**src/rtl/sample_sequencer.sv**
```systemverilog
// Sample-playback sequencer: walks a ROM address window, absorbs ROM read latency,
// paces fetches with a period timer and hands each sample downstream over valid/ready.
module sample_sequencer #(
  parameter int ADDR_W   = 8,
  parameter int DATA_W   = 8,
  parameter int PERIOD_W = 16,
  parameter int ROM_LAT  = 4
) (
  input  logic                clk,
  input  logic                reset,
  input  logic                start,
  input  logic [ADDR_W-1:0]   start_addr,
  input  logic [ADDR_W-1:0]   end_addr,
  input  logic [PERIOD_W-1:0] period,
  input  logic                abort,
  output logic                busy,
  output logic [ADDR_W-1:0]   rom_addr,
  input  logic [DATA_W-1:0]   rom_data,
  output logic                sample_valid,
  output logic [DATA_W-1:0]   sample_data,
  input  logic                sample_ready,
  output logic                done
);

  typedef enum logic [2:0] {
    IDLE, LOAD, FETCH, PRESENT, WAIT, DONE
  } state_t;

  localparam int              LAT_W    = 4;
  localparam logic [LAT_W-1:0] LAT_LAST = LAT_W'(ROM_LAT - 1);

  state_t              state;
  logic [ADDR_W-1:0]   ptr;
  logic [ADDR_W-1:0]   start_q;
  logic [ADDR_W-1:0]   end_q;
  logic [PERIOD_W-1:0] per_q;
  logic [PERIOD_W-1:0] timer;
  logic [PERIOD_W-1:0] reload;
  logic [LAT_W-1:0]    lat_cnt;

  // period==0 behaves like period==1: back-to-back launches limited only by ROM latency
  assign reload   = (per_q == '0) ? '0 : per_q - PERIOD_W'(1);
  assign rom_addr = ptr;

  always_ff @(posedge clk) begin
    if (reset) begin
      state        <= IDLE;
      busy         <= 1'b0;
      sample_valid <= 1'b0;
      done         <= 1'b0;
      ptr          <= '0;
      sample_data  <= '0;
      timer        <= '0;
      lat_cnt      <= '0;
      start_q      <= '0;
      end_q        <= '0;
      per_q        <= '0;
    end else begin
      done  <= 1'b0;
      timer <= (timer != '0) ? timer - PERIOD_W'(1) : '0;

      if (state != IDLE && abort) begin
        state        <= IDLE;
        busy         <= 1'b0;
        sample_valid <= 1'b0;
      end else begin
        case (state)
          IDLE: begin
            if (start) begin
              start_q <= start_addr;
              end_q   <= end_addr;
              per_q   <= period;
              busy    <= 1'b1;
              state   <= LOAD;
            end
          end
          LOAD: begin
            ptr     <= start_q;
            timer   <= reload;
            lat_cnt <= '0;
            state   <= FETCH;
          end
          FETCH: begin
            if (lat_cnt == LAT_LAST) begin
              sample_data  <= rom_data;
              sample_valid <= 1'b1;
              state        <= PRESENT;
            end else begin
              lat_cnt <= lat_cnt + LAT_W'(1);
            end
          end
          PRESENT: begin
            if (sample_ready) begin
              sample_valid <= 1'b0;
              if (ptr == end_q) begin
                done  <= 1'b1;
                state <= DONE;
              end else begin
                ptr <= ptr + ADDR_W'(1);
                // timer already expired during the stall: relaunch immediately
                if (timer == '0) begin
                  timer   <= reload;
                  lat_cnt <= '0;
                  state   <= FETCH;
                end else begin
                  state <= WAIT;
                end
              end
            end
          end
          WAIT: begin
            if (timer == '0) begin
              timer   <= reload;
              lat_cnt <= '0;
              state   <= FETCH;
            end
          end
          DONE: begin
            busy  <= 1'b0;
            state <= IDLE;
          end
          default: begin
            busy         <= 1'b0;
            sample_valid <= 1'b0;
            state        <= IDLE;
          end
        endcase
      end
    end
  end

endmodule

```
**config.mk**
```make
export PLATFORM = ihp-sg13g2
export DESIGN_NAME = sample_sequencer
export DESIGN_NICKNAME = d
export VERILOG_FILES = /design/src/rtl/sample_sequencer.sv
export SDC_FILE = /design/constraint.sdc
export NUM_CORES = 1
export LEC_CHECK = 0
export BUFFER_PORTS_ARGS = -buffer_cell sg13g2_buf_2
export CAP_MARGIN = 40
export CORE_ASPECT_RATIO = 1.2
export CORE_UTILIZATION = 40
export DETAILED_ROUTE_END_ITERATION = 8
export MAX_ROUTING_LAYER = Metal4
export PLACE_DENSITY = 0.6
export SETUP_SLACK_MARGIN = 0.3
export SKIP_LAST_GASP = 1
export SYNTH_ARGS = -nofsm -noshare
export SYNTH_HDL_FRONTEND = slang
export SYNTH_SLANG_ARGS = --single-unit
```
**constraint.sdc**
```tcl
create_clock -name clk -period 1.4 [get_ports clk]
set_input_delay 0.07 -clock clk [delete_from_list [all_inputs] [get_ports clk]]
set_output_delay 0.07 -clock clk [all_outputs]
set_load 0.01 [all_outputs]
```
### Yosys cells after proc, flatten, opt, wreduce, memory -nomap -nowiden

Index checks and enable logic that the tools add are counted.

| storage, ports and cells | value |
|---|---|
| output and inout bits | 19 |
| input bits | 45 |
| register bits | 74 |
| logic and storage cells | 80 |

| cells by class | value |
|---|---|
| multiplexer cells | 28 |
| $add $sub $neg | 4 |
| bitwise gates (word level) | 5 |
| reduce and logical (&&, ||, !) cells | 19 |
| eq/ne operators | 13 |

Operators with widths:

| operator | number |
|---|---|
| 2-to-1 mux 16 bit | 6 |
| case mux 16 bit (3 select lines) | 1 |
| logical NOT 16 bit | 2 |
| subtractor 16 x 1 -> 16 bit, second input constant | 2 |
| 2-to-1 mux 3 bit | 6 |
| 2-to-1 mux 4 bit | 4 |
| 2-to-1 mux 8 bit | 2 |
| case mux 4 bit (4 select lines) | 1 |
| case mux 8 bit (2 select lines) | 1 |
| nonzero test 16 bit | 1 |
| case mux 3 bit (5 select lines) | 1 |
| != test 2 bit, second input constant | 6 |
| OR reduction 4 bit | 3 |
| AND reduction 3 bit | 3 |
| adder 8 x 1 -> 8 bit, second input constant | 1 |
| == test 8 bit | 1 |
| AND reduction 4 bit | 2 |
| == test 3 x 2 -> 1 bit, second input constant | 2 |
| == test 3 bit, second input constant | 2 |
| inverter 1 bit | 5 |
| AND reduction 5 bit | 1 |
| adder 4 x 1 -> 4 bit, second input constant | 1 |
| == test 4 x 2 -> 1 bit, second input constant | 1 |
| 2-to-1 mux 1 bit | 4 |
| other kinds (10) | 10 |

### Longest topological paths before layout

Gate-level depths: netlist of the first run.

| depth | value |
|---|---|
| depth after elaboration | 7 |
| gate-level depth with buffers | 9 |
| depth with buffers taken out | 5 |

### Least setup slack after synthesis of the first run

OpenSTA, ideal clock, no wires.

| timing path | value |
|---|---|
| path type | flip-flop to flip-flop |
| from | reg timer[2] |
| to | reg timer[14] |
| setup time | 0.127 ns |
| period minus slack after synthesis | 1.344 ns |
| arrival | 1.216 ns |
| path buffers | 3 |
| stages on the path, launching flop included | 9 |
| path slack | 0.056 ns |
| data required time | 1.273 ns |
| path through | dfrbpq_1 > or4_1 > buf_4 > nor4_2 > and2_1 > a221oi_1 > buf_4 > buf_16 > o21ai_1 |

| between the ends | value |
|---|---|
| longest elaborated chain between the ends | 7 |
| elaborated cells between the ends (all ways) | 9 |
| classes of those cells | add/sub: 1; mux: 6; reduce/logical: 2 |

Ends and longest elaborated chain:

| item | RTL line | RTL |
|---|---|---|
| start: declaration | 37 | `logic [PERIOD_W-1:0] timer;` |
| start signal: assignment | 60 | `timer <= (timer != '0) ? timer - PERIOD_W'(1) : '0;` |
| start signal: assignment | 79 | `timer <= reload;` |
| start signal: assignment | 102 | `timer <= reload;` |
| subtractor 16 x 1 -> 16 bit or nonzero test 16 bit (tied branches) | 60 |  |
| 2-to-1 mux 16 bit | 60 |  |
| 2-to-1 mux 16 bit | 101, 112 |  |
| 2-to-1 mux 16 bit | 95 | `if (ptr == end_q) begin` |
| 2-to-1 mux 16 bit | 93 | `if (sample_ready) begin` |
| case mux 16 bit (3 select lines) | 67 | `case (state)` |
| 2-to-1 mux 16 bit (*) | 62 | `if (state != IDLE && abort) begin` |

Every way passes the cells marked *; elsewhere a longest branch is shown, timed or not.
A chain may end at the register's enable or synchronous reset.

### Worst setup path in the final report of the first run

| timing path | value |
|---|---|
| from | reg timer[12] |
| to | reg lat_cnt[2] |

| between the ends | value |
|---|---|
| longest elaborated chain between the ends | 5 |

Ends and longest elaborated chain:

| item | RTL line | RTL |
|---|---|---|
| logical NOT 16 bit (*) | 101, 112 |  |
| 2-to-1 mux 4 bit (*) | -- |  |
| 2-to-1 mux 4 bit (2 in series) | -- |  |
| case mux 4 bit (4 select lines) (*) | -- |  |
| end signal: assignment | 89 | `lat_cnt <= lat_cnt + LAT_W'(1);` |
| end: declaration | 39 | `logic [LAT_W-1:0] lat_cnt;` |

Every way passes the cells marked *; elsewhere a longest branch is shown, timed or not. The select of a mux whose other input is x is not followed.

==> flow_summary.rst, run 1 <==
.. list-table::
   :header-rows: 1

   * - Metric
     - Value
   * - Worst slack, placed
     - 0.01237 ns
   * - Global-route wire length before repair
     - around 28000 um
   * - Mean instance size in the synthesized netlist
     - 14.99 um^2
   * - Longest individual stage delay on the worst path
     - roughly 0.22 ns
   * - Instance area after placement
     - 8976 um^2
   * - Number of vias per cell after detailed routing
     - 5.595
   * - Crit end category
     - flop
   * - HPWL after detailed placement
     - 12870 um
   * - CP Max Fanout
     - 4
   * - Cell variety after synth
     - 34
   * - Start-to-end type of the worst setup path
     - reg -> reg
   * - Total power after layout
     - 8299 uW
   * - Combinational fraction of design power
     - 0.284
   * - Combined global-route utilization of all metal layers
     - 0.1102
   * - Max Cap Violations
     - 0
   * - Warnings, synthesis
     - 1
   * - Run status
     - finished with violations
   * - Final Hold Fails
     - 0
   * - Routability congestion estimate
     - 0.6102
   * - Final max-slew violation count
     - 0
   * - Required time reported for the critical path endpoint
     - 1.56 ns
   * - Number of violations reported at the end of detailed-routing iteration 0
     - roughly 350
   * - H-tree levels
     - 4
   * - Unrepaired setup endpoints after global routing
     - true
   * - CTS buffer count
     - 17
   * - Std cell rows
     - 39
   * - Drt total wl
     - 18250 um
   * - Number of global-route vias before repair
     - 4417
   * - Source-to-sink clock delay at the later pin of the worst-skew pair
     - approximately 0.3 ns
   * - Routed wire length per instance
     - 23.07 um
   * - Setup slack after layout
     - 0.06415 ns
   * - Leakage Power
     - 0.5335 uW
   * - Launching point of the worst reg2reg path
     - timer[12]
   * - Setup violations, final
     - 0
   * - Period Utilization, post-route
     - 0.9542
   * - Fraction of the yosys area taken by sequential cells
     - 0.4687
   * - Net count of the finished layout
     - 832
   * - Sequential cell fraction of total power
     - 0.421
   * - Endpoint arrival time on the critical path
     - 1.50 ns
   * - Worst clock skew on the final layout
     - 0.003575 ns
   * - Fraction of layout instances using a drive strength above 1
     - 0.2705
   * - Core area
     - 18610 um^2
   * - Number of max-fanout violations in the final report
     - 1
   * - Number of top-level pins
     - 64
   * - TritonCTS clock tree
     - done
   * - Fraction of power consumed by the clock network
     - 0.295
   * - Violations in the final reports
     - max-fanout violations
   * - Sort of element at the start of the critical path
     - flop
   * - Cell-by-cell listing of the critical path
     - or4_1, nor4_2, buf_1, buf_2, a221oi_1, o21ai_1, buf_2, a221oi_1
   * - Hold path startpoint
     - sample_ready
   * - Hold Crit Class
     - in -> reg
   * - Number of antenna violations at the first check in global routing
     - 0
   * - Switching power summed over all nets
     - 2067 uW
   * - Switching power as a share of total power
     - 0.2490
   * - Count of mapped cells out of synthesis
     - between 500 and 600
   * - Highest Clock Rate
     - 0.7486 GHz
   * - Total die area
     - ~30000 um^2
   * - Vertical die dimension
     - between 150 and 200 um
   * - Maximum number of pins on one net before global-route repair
     - 17
   * - Number of input and output port buffers inserted
     - between 60 and 70
   * - Root Buffer
     - buf_8
   * - Effective utilization at floorplan
     - 0.4156
   * - CP max stage cell
     - or4_1
   * - Area share of the largest cell type after synthesis
     - 0.4687
   * - Dominant cells by area after synthesis
     - dfrbpq_1 47%, nand2_1 9.9%, a21oi_1 6.8%
   * - Post-route cell area
     - 11500 um^2
   * - GRT overflow
     - 0
   * - Synth Register Bits
     - 74
   * - Critical Path Start
     - timer[12]
   * - VDD IR max
     - around 0.025 V
   * - Clock-pin transition on the worst setup and hold timing paths
     - about 0.030 ns
   * - Time the worst path needs with I/O delays and setup
     - 1.336 ns
   * - Pre-Repair DR Iteration Count
     - 4
   * - Number of inserted diodes
     - 0
   * - Setup TNS after final layout
     - 0 ns
   * - Layout Area Growth over Synthesis
     - 48.63%
   * - Worst slew margin relative to its limit
     - 0.8880
   * - Cell taking the most area after synthesis
     - dfrbpq_1
   * - Die width
     - between 150 and 200 um
   * - Number of tap cells added at floorplan
     - 0
   * - Internal power
     - 6232 uW
   * - Number of sinks on the clock net
     - 74
   * - Summed instance area of the synthesized netlist
     - around 7700 um^2
   * - Worst Tran Pin Value
     - roughly 0.28 ns
   * - Power per Cell Area
     - 721.9 nW/um^2
   * - Number of vias after detailed routing
     - 4426
   * - Count of nets left with antenna violations after detail routing
     - 0
   * - DRC violation count after routing
     - 0
   * - Clock buffer depth
     - 2
power by group through the flow:
stage,combinational (uW),sequential [uW],clock [uW]
after floorplan,1290,3470,0
after global placement,1680,3490,0
after detailed placement,1700,3510,0
after CTS,2010,3480,2490
after global routing,2590,3520,2570
final,2360,3490,2450
placed cells by master (no fill, tap or decap), drive strengths merged:
| master | Yosys | final |
|---|---|---|
| buf | 38 | 192 |
| nand2 | 106 | 106 |
| tiehi | 1 | 74 |
| dfrbpq | 74 | 74 |
| a21oi | 58 | 58 |
| o21ai | 55 | 55 |
| dlygate4sd3 | 0 | 42 |
| inv | 21 | 27 |
| nor2 | 18 | 18 |
| nor3 | 18 | 18 |
| nand2b | 16 | 16 |
| xnor2 | 14 | 14 |
| nor4 | 14 | 14 |
| nor2b | 11 | 11 |
| a21o | 10 | 10 |
| nand4 | 8 | 8 |
| a221oi | 8 | 8 |
| nand3 | 8 | 8 |
| and2 | 8 | 8 |
| or2 | 6 | 6 |
| and4 | 6 | 6 |
| or4 | 5 | 5 |
| and3 | 5 | 5 |
| xor2 | 3 | 3 |
| nand3b | 2 | 2 |
| a22oi | 2 | 2 |
| mux2 | 1 | 1 |
synth_stat cells, drive strengths merged:
master  instances
or2             6
nor2           18
xor2            3
and4            6
nor2b          11
a21oi          58
a221oi          8
a21o           10
inv            21
buf            38
nand4           8
o21ai          55
nand3           8
or4             5
and2            8
nand3b          2
a22oi           2
mux2            1
tiehi           1
and3            5
nand2         106
nor4           14
xnor2          14
nor3           18
nand2b         16
dfrbpq         74
final cells by class:
| class | count | area [um^2] |
|---|---|---|
| multi-input combinational | 382 | 3870 |
| fill | 962 | 7114 |
| tie | 74 | 537.1 |
| sequential | 74 | 3654 |
| inverter | 21 | 116.1 |
| clock buffer | 17 | 749.3 |
| clock inverter | 6 | 32.66 |
| timing repair buffer | 217 | 2537 |
logic make-up (layout without fill, tap and decap cells):
group           Yosys count  in the layout  synth area share
other cells               1             74         0.0009383
flops                    74             74            0.4687
compound gates          133            133            0.1668
mux                       1              1          0.002346
xor+xnor                 17             17           0.03190
buf+inv                  59            261           0.06263
simple gates            231            231            0.2667
flip-flops by register name, summed over array words and instances, names as in the netlist:
| signal | flops |
|---|---|
| per_q | 16 |
| timer | 16 |
| end_q | 8 |
| rom_addr | 8 |
| sample_data | 8 |
| start_q | 8 |
| lat_cnt | 4 |
| state | 3 |
| busy | 1 |
| done | 1 |
| sample_valid | 1 |
what timing repair did:
item,CTS,global route
pin swaps,32,48
endpoints found under the hold margin,41,0
resized for setup,45,90
setup buffers,32,16
endpoints found under the setup margin,72,72
hold buffers,42,0
worst max-delay path, delay by kind of cell, from the launching register on:
family	cells	cell delay (ns)
compound gates	3	0.25
buf+inv	3	0.33
flops	1	0.19
simple gates	2	0.42
worst paths after layout:
| check | to | slack [ns] | depth (start not counted) |
|---|---|---|---|
| worst max-delay path | lat_cnt[2] | 0.06 | 8 |
| worst min-delay path | done | 0.03 | 3 |
| worst max register to register | lat_cnt[2] | 0.06 | 8 |
| worst min register to register | sample_data[3] | 0.30 | 2 |
metal layers:
metal	vias to the layer above	global-route usage	routed length (um)
Metal2	1983	0.2181	10790
Metal3	143	0.1113	6804
Metal1	2300	-	-
Metal4	0	0.001016	661
Metal5	-	-	0
metrics by stage:
stage               hold slack, ns  cells  utilization
CTS                        0.01484    775       0.5832
finish                     0.03453    791       0.6177
global placement            0.2420    678       0.4823
floorplan                   0.1758    589            -
global route               0.03142    791       0.6177
detailed placement          0.2493    678       0.4823
Power figures use the tool's default switching activity.
==> run 2: changes to the inputs <==
--- a/config.mk
+++ b/config.mk
@@ -10,7 +10,7 @@
 export CORE_ASPECT_RATIO = 1.2
 export CORE_UTILIZATION = 40
 export DETAILED_ROUTE_END_ITERATION = 8
-export MAX_ROUTING_LAYER = Metal4
+export GPL_ROUTABILITY_DRIVEN = 0
 export PLACE_DENSITY = 0.6
 export SETUP_SLACK_MARGIN = 0.3
 export SKIP_LAST_GASP = 1
==> run 2 against run 1 <==
Compared with the run above: the flow still finishes with violations (max-fanout violations); clock power is essentially flat; hold slack gained 0.011 ns; die area did not move.
==> flow_summary.rst, run 2 (synthesized netlist as in run 1, its figures left out) <==
.. list-table::
   :header-rows: 1

   * - Metric
     - Value
   * - Run status
     - finished with violations
   * - Violations in the final reports
     - max-fanout violations
   * - Commonest cells after routing, fill and taps aside
     - 91 x nand2_1, 88 x buf_2, 74 x tiehi
   * - Clock buffer depth
     - 2
   * - Net count of the finished layout
     - 835
   * - Number of top-level pins
     - 64
   * - Time the worst path needs with I/O delays and setup
     - 1.318 ns
   * - CTS buffer count
     - 17
   * - Start-to-end type of the worst setup path
     - reg -> reg
   * - Number of tap cells added at floorplan
     - 0
   * - Setup slack after layout
     - approximately 0.082 ns
   * - Total die area
     - 30340 um^2
   * - Maximum number of pins on one net before global-route repair
     - 17
   * - Endpoint arrival time on the critical path
     - around 1.5 ns
   * - Required time reported for the critical path endpoint
     - about 1.6 ns
   * - Max Cap Violations
     - 0
   * - Vertical die dimension
     - 187.3 um
   * - Number of vias after detailed routing
     - 4430
   * - Fin Hold WS
     - 0.04599 ns
   * - TritonCTS clock tree
     - done
   * - Worst Tran Pin Value
     - 0.2825 ns
   * - Final Hold Fails
     - 0
   * - Number of global-route vias before repair
     - 4392
   * - Root Buffer
     - buf_8
   * - Total Metal3 wirelength after detailed routing
     - 6818 um
   * - Routed wire length per instance
     - 22.74 um
   * - Hold path cells
     - 3
   * - Number of cells after detailed placement
     - between 600 and 700
   * - Instance area after placement
     - 8976 um^2
   * - Number of violations reported at the end of detailed-routing iteration 0
     - between 300 and 400
   * - R2R Setup Slk
     - 0.08 ns
   * - H-tree levels
     - 4
   * - Reg-to-reg endpoint
     - state[1]
   * - Routed length on Metal2
     - 10610 um
   * - Effective utilization at floorplan
     - 0.4156
   * - Die width
     - 161.9 um
   * - Highest Clock Rate
     - between 0.7 and 0.8 GHz
   * - Critical Path Start
     - timer[12]
   * - Worst slack, placed
     - ~0.012 ns
   * - Clock-pin transition on the worst setup and hold timing paths
     - 0.03 ns
   * - DRC violation count after routing
     - 0
   * - Sort of element at the start of the critical path
     - flop
   * - VDD IR max
     - 0.02490 V
   * - Setup violations, final
     - 0
   * - Post-route cell area
     - 11370 um^2
   * - Hold EP
     - done
   * - Number of antenna violations at the first check in global routing
     - 0
   * - Layout Area Growth over Synthesis
     - 46.96%
   * - Commonest non-fill, non-tap cell in the layout
     - nand2_1
   * - Routed wire length on Metal4
     - 631 um
   * - Count of nets left with antenna violations after detail routing
     - 0
   * - Number of vias per cell after detailed routing
     - 5.579
   * - Finished Layout Cells
     - 794
   * - Largest regs
     - per_q: 16 flops, timer: 16 flops
   * - HPWL after detailed placement
     - between 10000 and 15000 um
   * - Leakage Power
     - 0.5372 uW
   * - Number of sinks on the clock net
     - 74
   * - GRT overflow
     - 0
   * - R2R depth
     - 9
   * - Period Utilization, post-route
     - 0.9417
   * - Hold Crit Class
     - in -> reg
   * - Number of max-fanout violations in the final report
     - 1
   * - Core area
     - 18610 um^2
   * - Crit end category
     - flop
   * - Worst clock skew on the final layout
     - 0.003920 ns
   * - Hold path startpoint
     - sample_ready
   * - Source-to-sink clock delay at the later pin of the worst-skew pair
     - 0.29 ns
   * - Std cell rows
     - 39
   * - Number of input and output port buffers inserted
     - 63
   * - Worst slew margin relative to its limit
     - 0.8874
   * - Number of inserted diodes
     - 0
   * - Unrepaired setup endpoints after global routing
     - true
   * - Launching point of the worst reg2reg path
     - timer[12]
   * - Global-route wire length before repair
     - between 20000 and 30000 um
   * - CP Max Fanout
     - 4
   * - Pre-Repair DR Iteration Count
     - 4
   * - Combined global-route utilization of all metal layers
     - 0.07970
   * - Fraction of layout instances using a drive strength above 1
     - 0.2443
   * - Final max-slew violation count
     - 0
   * - Power per Cell Area
     - a little over 700 nW/um^2
   * - Drt total wl
     - 18060 um
-- run 2: cell types whose count changed in the layout (fill, tap and decap cells not counted) --
cell     previous run  this run
buf_16             19        16
a21oi_1            43        51
a21oi_2            15         7
nor2_2              3         4
buf_1              61        65
buf_2              89        88
nand2_2            27        15
buf_8              17        20
nor2_1             15        14
nand2_1            79        91
-- run 2: metal layers --
metal	track usage	part of all wire	vias to the layer above
Metal5	0	0	-
Metal2	0.2159	0.59	1995
Metal4	0.001016	0.035	0
Metal1	-	-	2311
Metal3	0.1126	0.38	124
-- run 2: final cells by class --
| class | count | area [um^2] |
|---|---|---|
| Inverter | 21 | 116.1 |
| Clock buffer | 17 | 749.3 |
| Sequential cell | 74 | 3654 |
| Tie cell | 74 | 537.1 |
| Multi-Input combinational cell | 382 | 3787 |
| Clock inverter | 6 | 32.66 |
| Fill cell | 976 | 7243 |
| Timing Repair Buffer | 220 | 2491 |
-- run 2: worst max path at each step --
stage / slack, ns / endpoint / cells after the start
after floorplan: 0.1 / timer[14] / 8
after detailed placement: 0.01 / timer[13] / 6
after global placement: 0.04 / timer[0] / 6
after CTS: 0.10 / lat_cnt[2] / 8
after global routing: -0.003 / lat_cnt[3] / 8
final: 0.08 / state[1] / 9
-- run 2: timing repair --
item / 4_1_cts / 5_1_grt
resized for setup: 45 / 67
hold endpoints to repair: 41 / 0
hold buffers: 42 / 0
setup endpoints to repair: 72 / 72
setup buffers: 32 / 19
pin swaps: 32 / 35
gates cloned: 0 / 0
-- run 2: per-stage QoR --
step / power, uW / setup TNS, ns / utilization
floorplan: 4753 / 0 / -
global placement: 5172 / 0 / 0.4823
detailed placement: 5210 / 0 / 0.4823
CTS: 7979 / 0 / 0.5832
global route: 8626 / -0.007653 / 0.6108
finish: 8243 / 0 / 0.6108
-- run 2: worst max-delay path, cell delays in order, from the launching register on --
cell	delay (ns)
dfrbpq_2	0.19
or4_1	0.22
nor4_2	0.21
buf_1	0.11
buf_2	0.09
buf_1	0.07
buf_1	0.06
buf_1	0.08
a21oi_2	0.06
nor3_2	0.09
-- run 2: report_power, final --
| group | switching [uW] | internal, uW |
|---|---|---|
| Combinational | 1160 | 1140 |
| Sequential | 154 | 3340 |
| Clock | 732 | 1720 |
| Total | 2050 | 6190 |
==> run 3: changes to the inputs <==
--- a/config.mk
+++ b/config.mk
@@ -5,13 +5,15 @@
 export SDC_FILE = /design/constraint.sdc
 export NUM_CORES = 1
 export LEC_CHECK = 0
-export BUFFER_PORTS_ARGS = -buffer_cell sg13g2_buf_2
 export CAP_MARGIN = 40
 export CORE_ASPECT_RATIO = 1.2
+export CORE_MARGIN = 30
 export CORE_UTILIZATION = 40
+export CTS_BUF_LIST = sg13g2_buf_8
 export DETAILED_ROUTE_END_ITERATION = 8
+export DONT_BUFFER_PORTS = 1
 export GPL_ROUTABILITY_DRIVEN = 0
-export PLACE_DENSITY = 0.6
+export PLACE_DENSITY = 0.56
 export SETUP_SLACK_MARGIN = 0.3
 export SKIP_LAST_GASP = 1
 export SYNTH_ARGS = -nofsm -noshare
==> run 3 against run 2 <==
Compared with the run above: the flow still finishes with violations (max-fanout violations); clock-buffer cell count unchanged; sequential power barely moved; maximum frequency grew 2.4%; sequential share of layout area grew 3.3 points; design area fell by 9.4%; clock skew increased by 0.0067 ns; power is 15% lower; final cell count decreased by 9.3%; via count decreased by 6.6%; clock power down 40%; first-iteration DRC count decreased by 32%; largest power group unchanged; highest routed layer unchanged.
==> flow_summary.rst, run 3 (synthesized netlist as in run 1, its figures left out) <==
.. list-table::
   :header-rows: 1

   * - Metric
     - Value
   * - Endpoint arrival time on the critical path
     - between 1 and 1.5 ns
   * - Power per Cell Area
     - between 600 and 700 nW/um^2
   * - Clock-pin transition on the worst setup and hold timing paths
     - 0.03 ns
   * - Worst Tran Pin Value
     - 0.2447 ns
   * - Number of sinks on the clock net
     - 74
   * - Sort of element at the start of the critical path
     - flop
   * - DRC violation count after routing
     - 0
   * - Start-to-end type of the worst setup path
     - reg -> reg
   * - Violations in the final reports
     - max-fanout violations
   * - Unrepaired setup endpoints after global routing
     - true
   * - Total power after layout
     - 7031 uW
   * - Number of antenna violations at the first check in global routing
     - 0
   * - Layout Area Growth over Synthesis
     - 33.22%
   * - Pre-Repair DR Iteration Count
     - 4
   * - Worst clock skew on the final layout
     - 0.01059 ns
   * - Global-route wire length before repair
     - between 20000 and 30000 um
   * - Largest regs
     - per_q: 16 flops, timer: 16 flops
   * - Number of violations reported at the end of detailed-routing iteration 0
     - 210
   * - VDD IR max
     - 0.01021 V
   * - Hold EP
     - rom_addr[6]
   * - Instance area after placement
     - between 8000 and 9000 um^2
   * - Reg-to-reg endpoint
     - timer[12]
   * - Number of inserted diodes
     - 0
   * - Source-to-sink clock delay at the later pin of the worst-skew pair
     - 0.23 ns
   * - Effective utilization at floorplan
     - 0.4052
   * - Highest Clock Rate
     - 0.7764 GHz
   * - Drt total wl
     - between 15000 and 20000 um
   * - Std cell rows
     - 40
   * - Number of tap cells added at floorplan
     - 0
   * - Area of all sequential standard cells
     - 3649 um^2
   * - Max Cap Violations
     - 0
   * - Worst slew margin relative to its limit
     - 0.9024
   * - Final Hold Fails
     - 0
   * - Setup violations, final
     - 0
   * - Post-route cell area
     - roughly 10000 um^2
   * - Final max-slew violation count
     - 0
   * - H-tree levels
     - 4
   * - HPWL after detailed placement
     - 13170 um
   * - Period Utilization, post-route
     - 0.9200
   * - Launching point of the worst reg2reg path
     - timer[9]
   * - CP Max Fanout
     - 7
   * - Count of nets left with antenna violations after detail routing
     - 0
   * - R2R depth
     - 6
   * - Vertical die dimension
     - ~210 um
   * - Number of top-level pins
     - 64
   * - Core area
     - 19090 um^2
   * - Number of vias per cell after detailed routing
     - 5.749
   * - Worst slack, placed
     - -0.004798 ns
   * - Number of global-route vias before repair
     - roughly 3900
   * - # fillers
     - 1094
   * - Maximum number of pins on one net before global-route repair
     - 57
   * - Die width
     - 186.9 um
   * - Hold path cells
     - 3
   * - Fraction of layout instances using a drive strength above 1
     - 0.1681
   * - CTS buffer count
     - 17
   * - Hold path startpoint
     - reset
   * - Net count of the finished layout
     - around 760
   * - Number of input and output port buffers inserted
     - 0
   * - R2R Setup Slk
     - 0.11 ns
   * - Setup slack after layout
     - about 0.11 ns
   * - Hold Crit Class
     - in -> reg
   * - Total die area
     - roughly 40000 um^2
   * - Required time reported for the critical path endpoint
     - approximately 1.5 ns
   * - Number of max-fanout violations in the final report
     - 2
   * - Routed wire length per instance
     - 25.00 um
   * - Setup TNS after final layout
     - 0 ns
   * - Clock buffer depth
     - 2
   * - Combined global-route utilization of all metal layers
     - 0.05941
   * - Area occupied by multi-input gates
     - 3798 um^2
   * - Commonest cells after routing, fill and taps aside
     - 91 x nand2_1, 74 x tiehi, 61 x dfrbpq_1
   * - Commonest non-fill, non-tap cell in the layout
     - nand2_1
   * - Number of vias after detailed routing
     - 4139
   * - Leakage Power
     - 0.6050 uW
   * - Crit end category
     - flop
   * - GRT overflow
     - 0
   * - Run status
     - finished with violations
   * - TritonCTS clock tree
     - done
   * - Time the worst path needs with I/O delays and setup
     - 1.288 ns
   * - Root Buffer
     - buf_8
## run 3: cell types whose count changed in the layout (fill, tap and decap cells not counted), sizes merged
cell | previous run | this run
buf | 195 | 119
dlygate4sd3 | 42 | 44
## run 3: layer usage
layer / GRT usage / vias up / part of all wire / wire length, um
Metal1: - / 2161 / - / -
Metal2: 0.1635 / 1868 / 0.59 / 10540
Metal3: 0.08061 / 110 / 0.37 / 6605
Metal4: 0.002224 / 0 / 0.047 / 852
Metal5: 0 / - / 0 / 0
## run 3: stage by stage
| step | utilization | cells | hold slack, ns |
|---|---|---|---|
| 3_3_place_gp | 0.4384 | 606 | 0.1503 |
| 3_5_place_dp | 0.4384 | 606 | 0.1498 |
| 2_1_floorplan | - | 589 | 0.1758 |
| 6_report | 0.5398 | 720 | 0.01083 |
| 5_1_grt | 0.5398 | 720 | 0.01680 |
| 4_1_cts | 0.4798 | 653 | -0.1062 |
## run 3: worst max-delay path, stage by stage (launching register included)
cell      delay, ns
dfrbpq_1       0.18
or4_2          0.26
nor4_2         0.20
buf_2          0.15
a221oi_1       0.12
buf_2          0.15
o21ai_1        0.10
## run 3: worst max-delay path by stage
stage	startpoint	endpoint	slack [ns]	cells after the start
after floorplan	timer[2]	timer[14]	0.1	8
after global placement	timer[8]	lat_cnt[2]	0.05	6
after detailed placement	timer[8]	lat_cnt[2]	-0.005	6
after CTS	timer[9]	timer[2]	0.11	6
after global routing	timer[9]	timer[12]	0.01	6
final	timer[9]	timer[12]	0.11	6
## run 3: timing repair
| item | in CTS | in global routing |
|---|---|---|
| endpoints found under the hold margin | 48 | 46 |
| hold buffers | 2 | 43 |
| resized for setup | 42 | 44 |
| pin swaps | 27 | 35 |
| setup endpoints to repair | 72 | 59 |
| setup buffers | 22 | 24 |
## run 3: layout make-up
class,count,area share
multi-input combinational,382,0.3685
sequential,74,0.3541
timing repair buffer,146,0.1720
tie,74,0.05212
clock buffer,17,0.03892
inverter,21,0.01109
clock inverter,6,0.003170
## run 3: power by group
group / internal (uW) / switching [uW] / total [uW]
clock: 895 / 575 / 1470
combinational: 989 / 1070 / 2060
sequential: 3330 / 164 / 3500
total: 5220 / 1810 / 7030
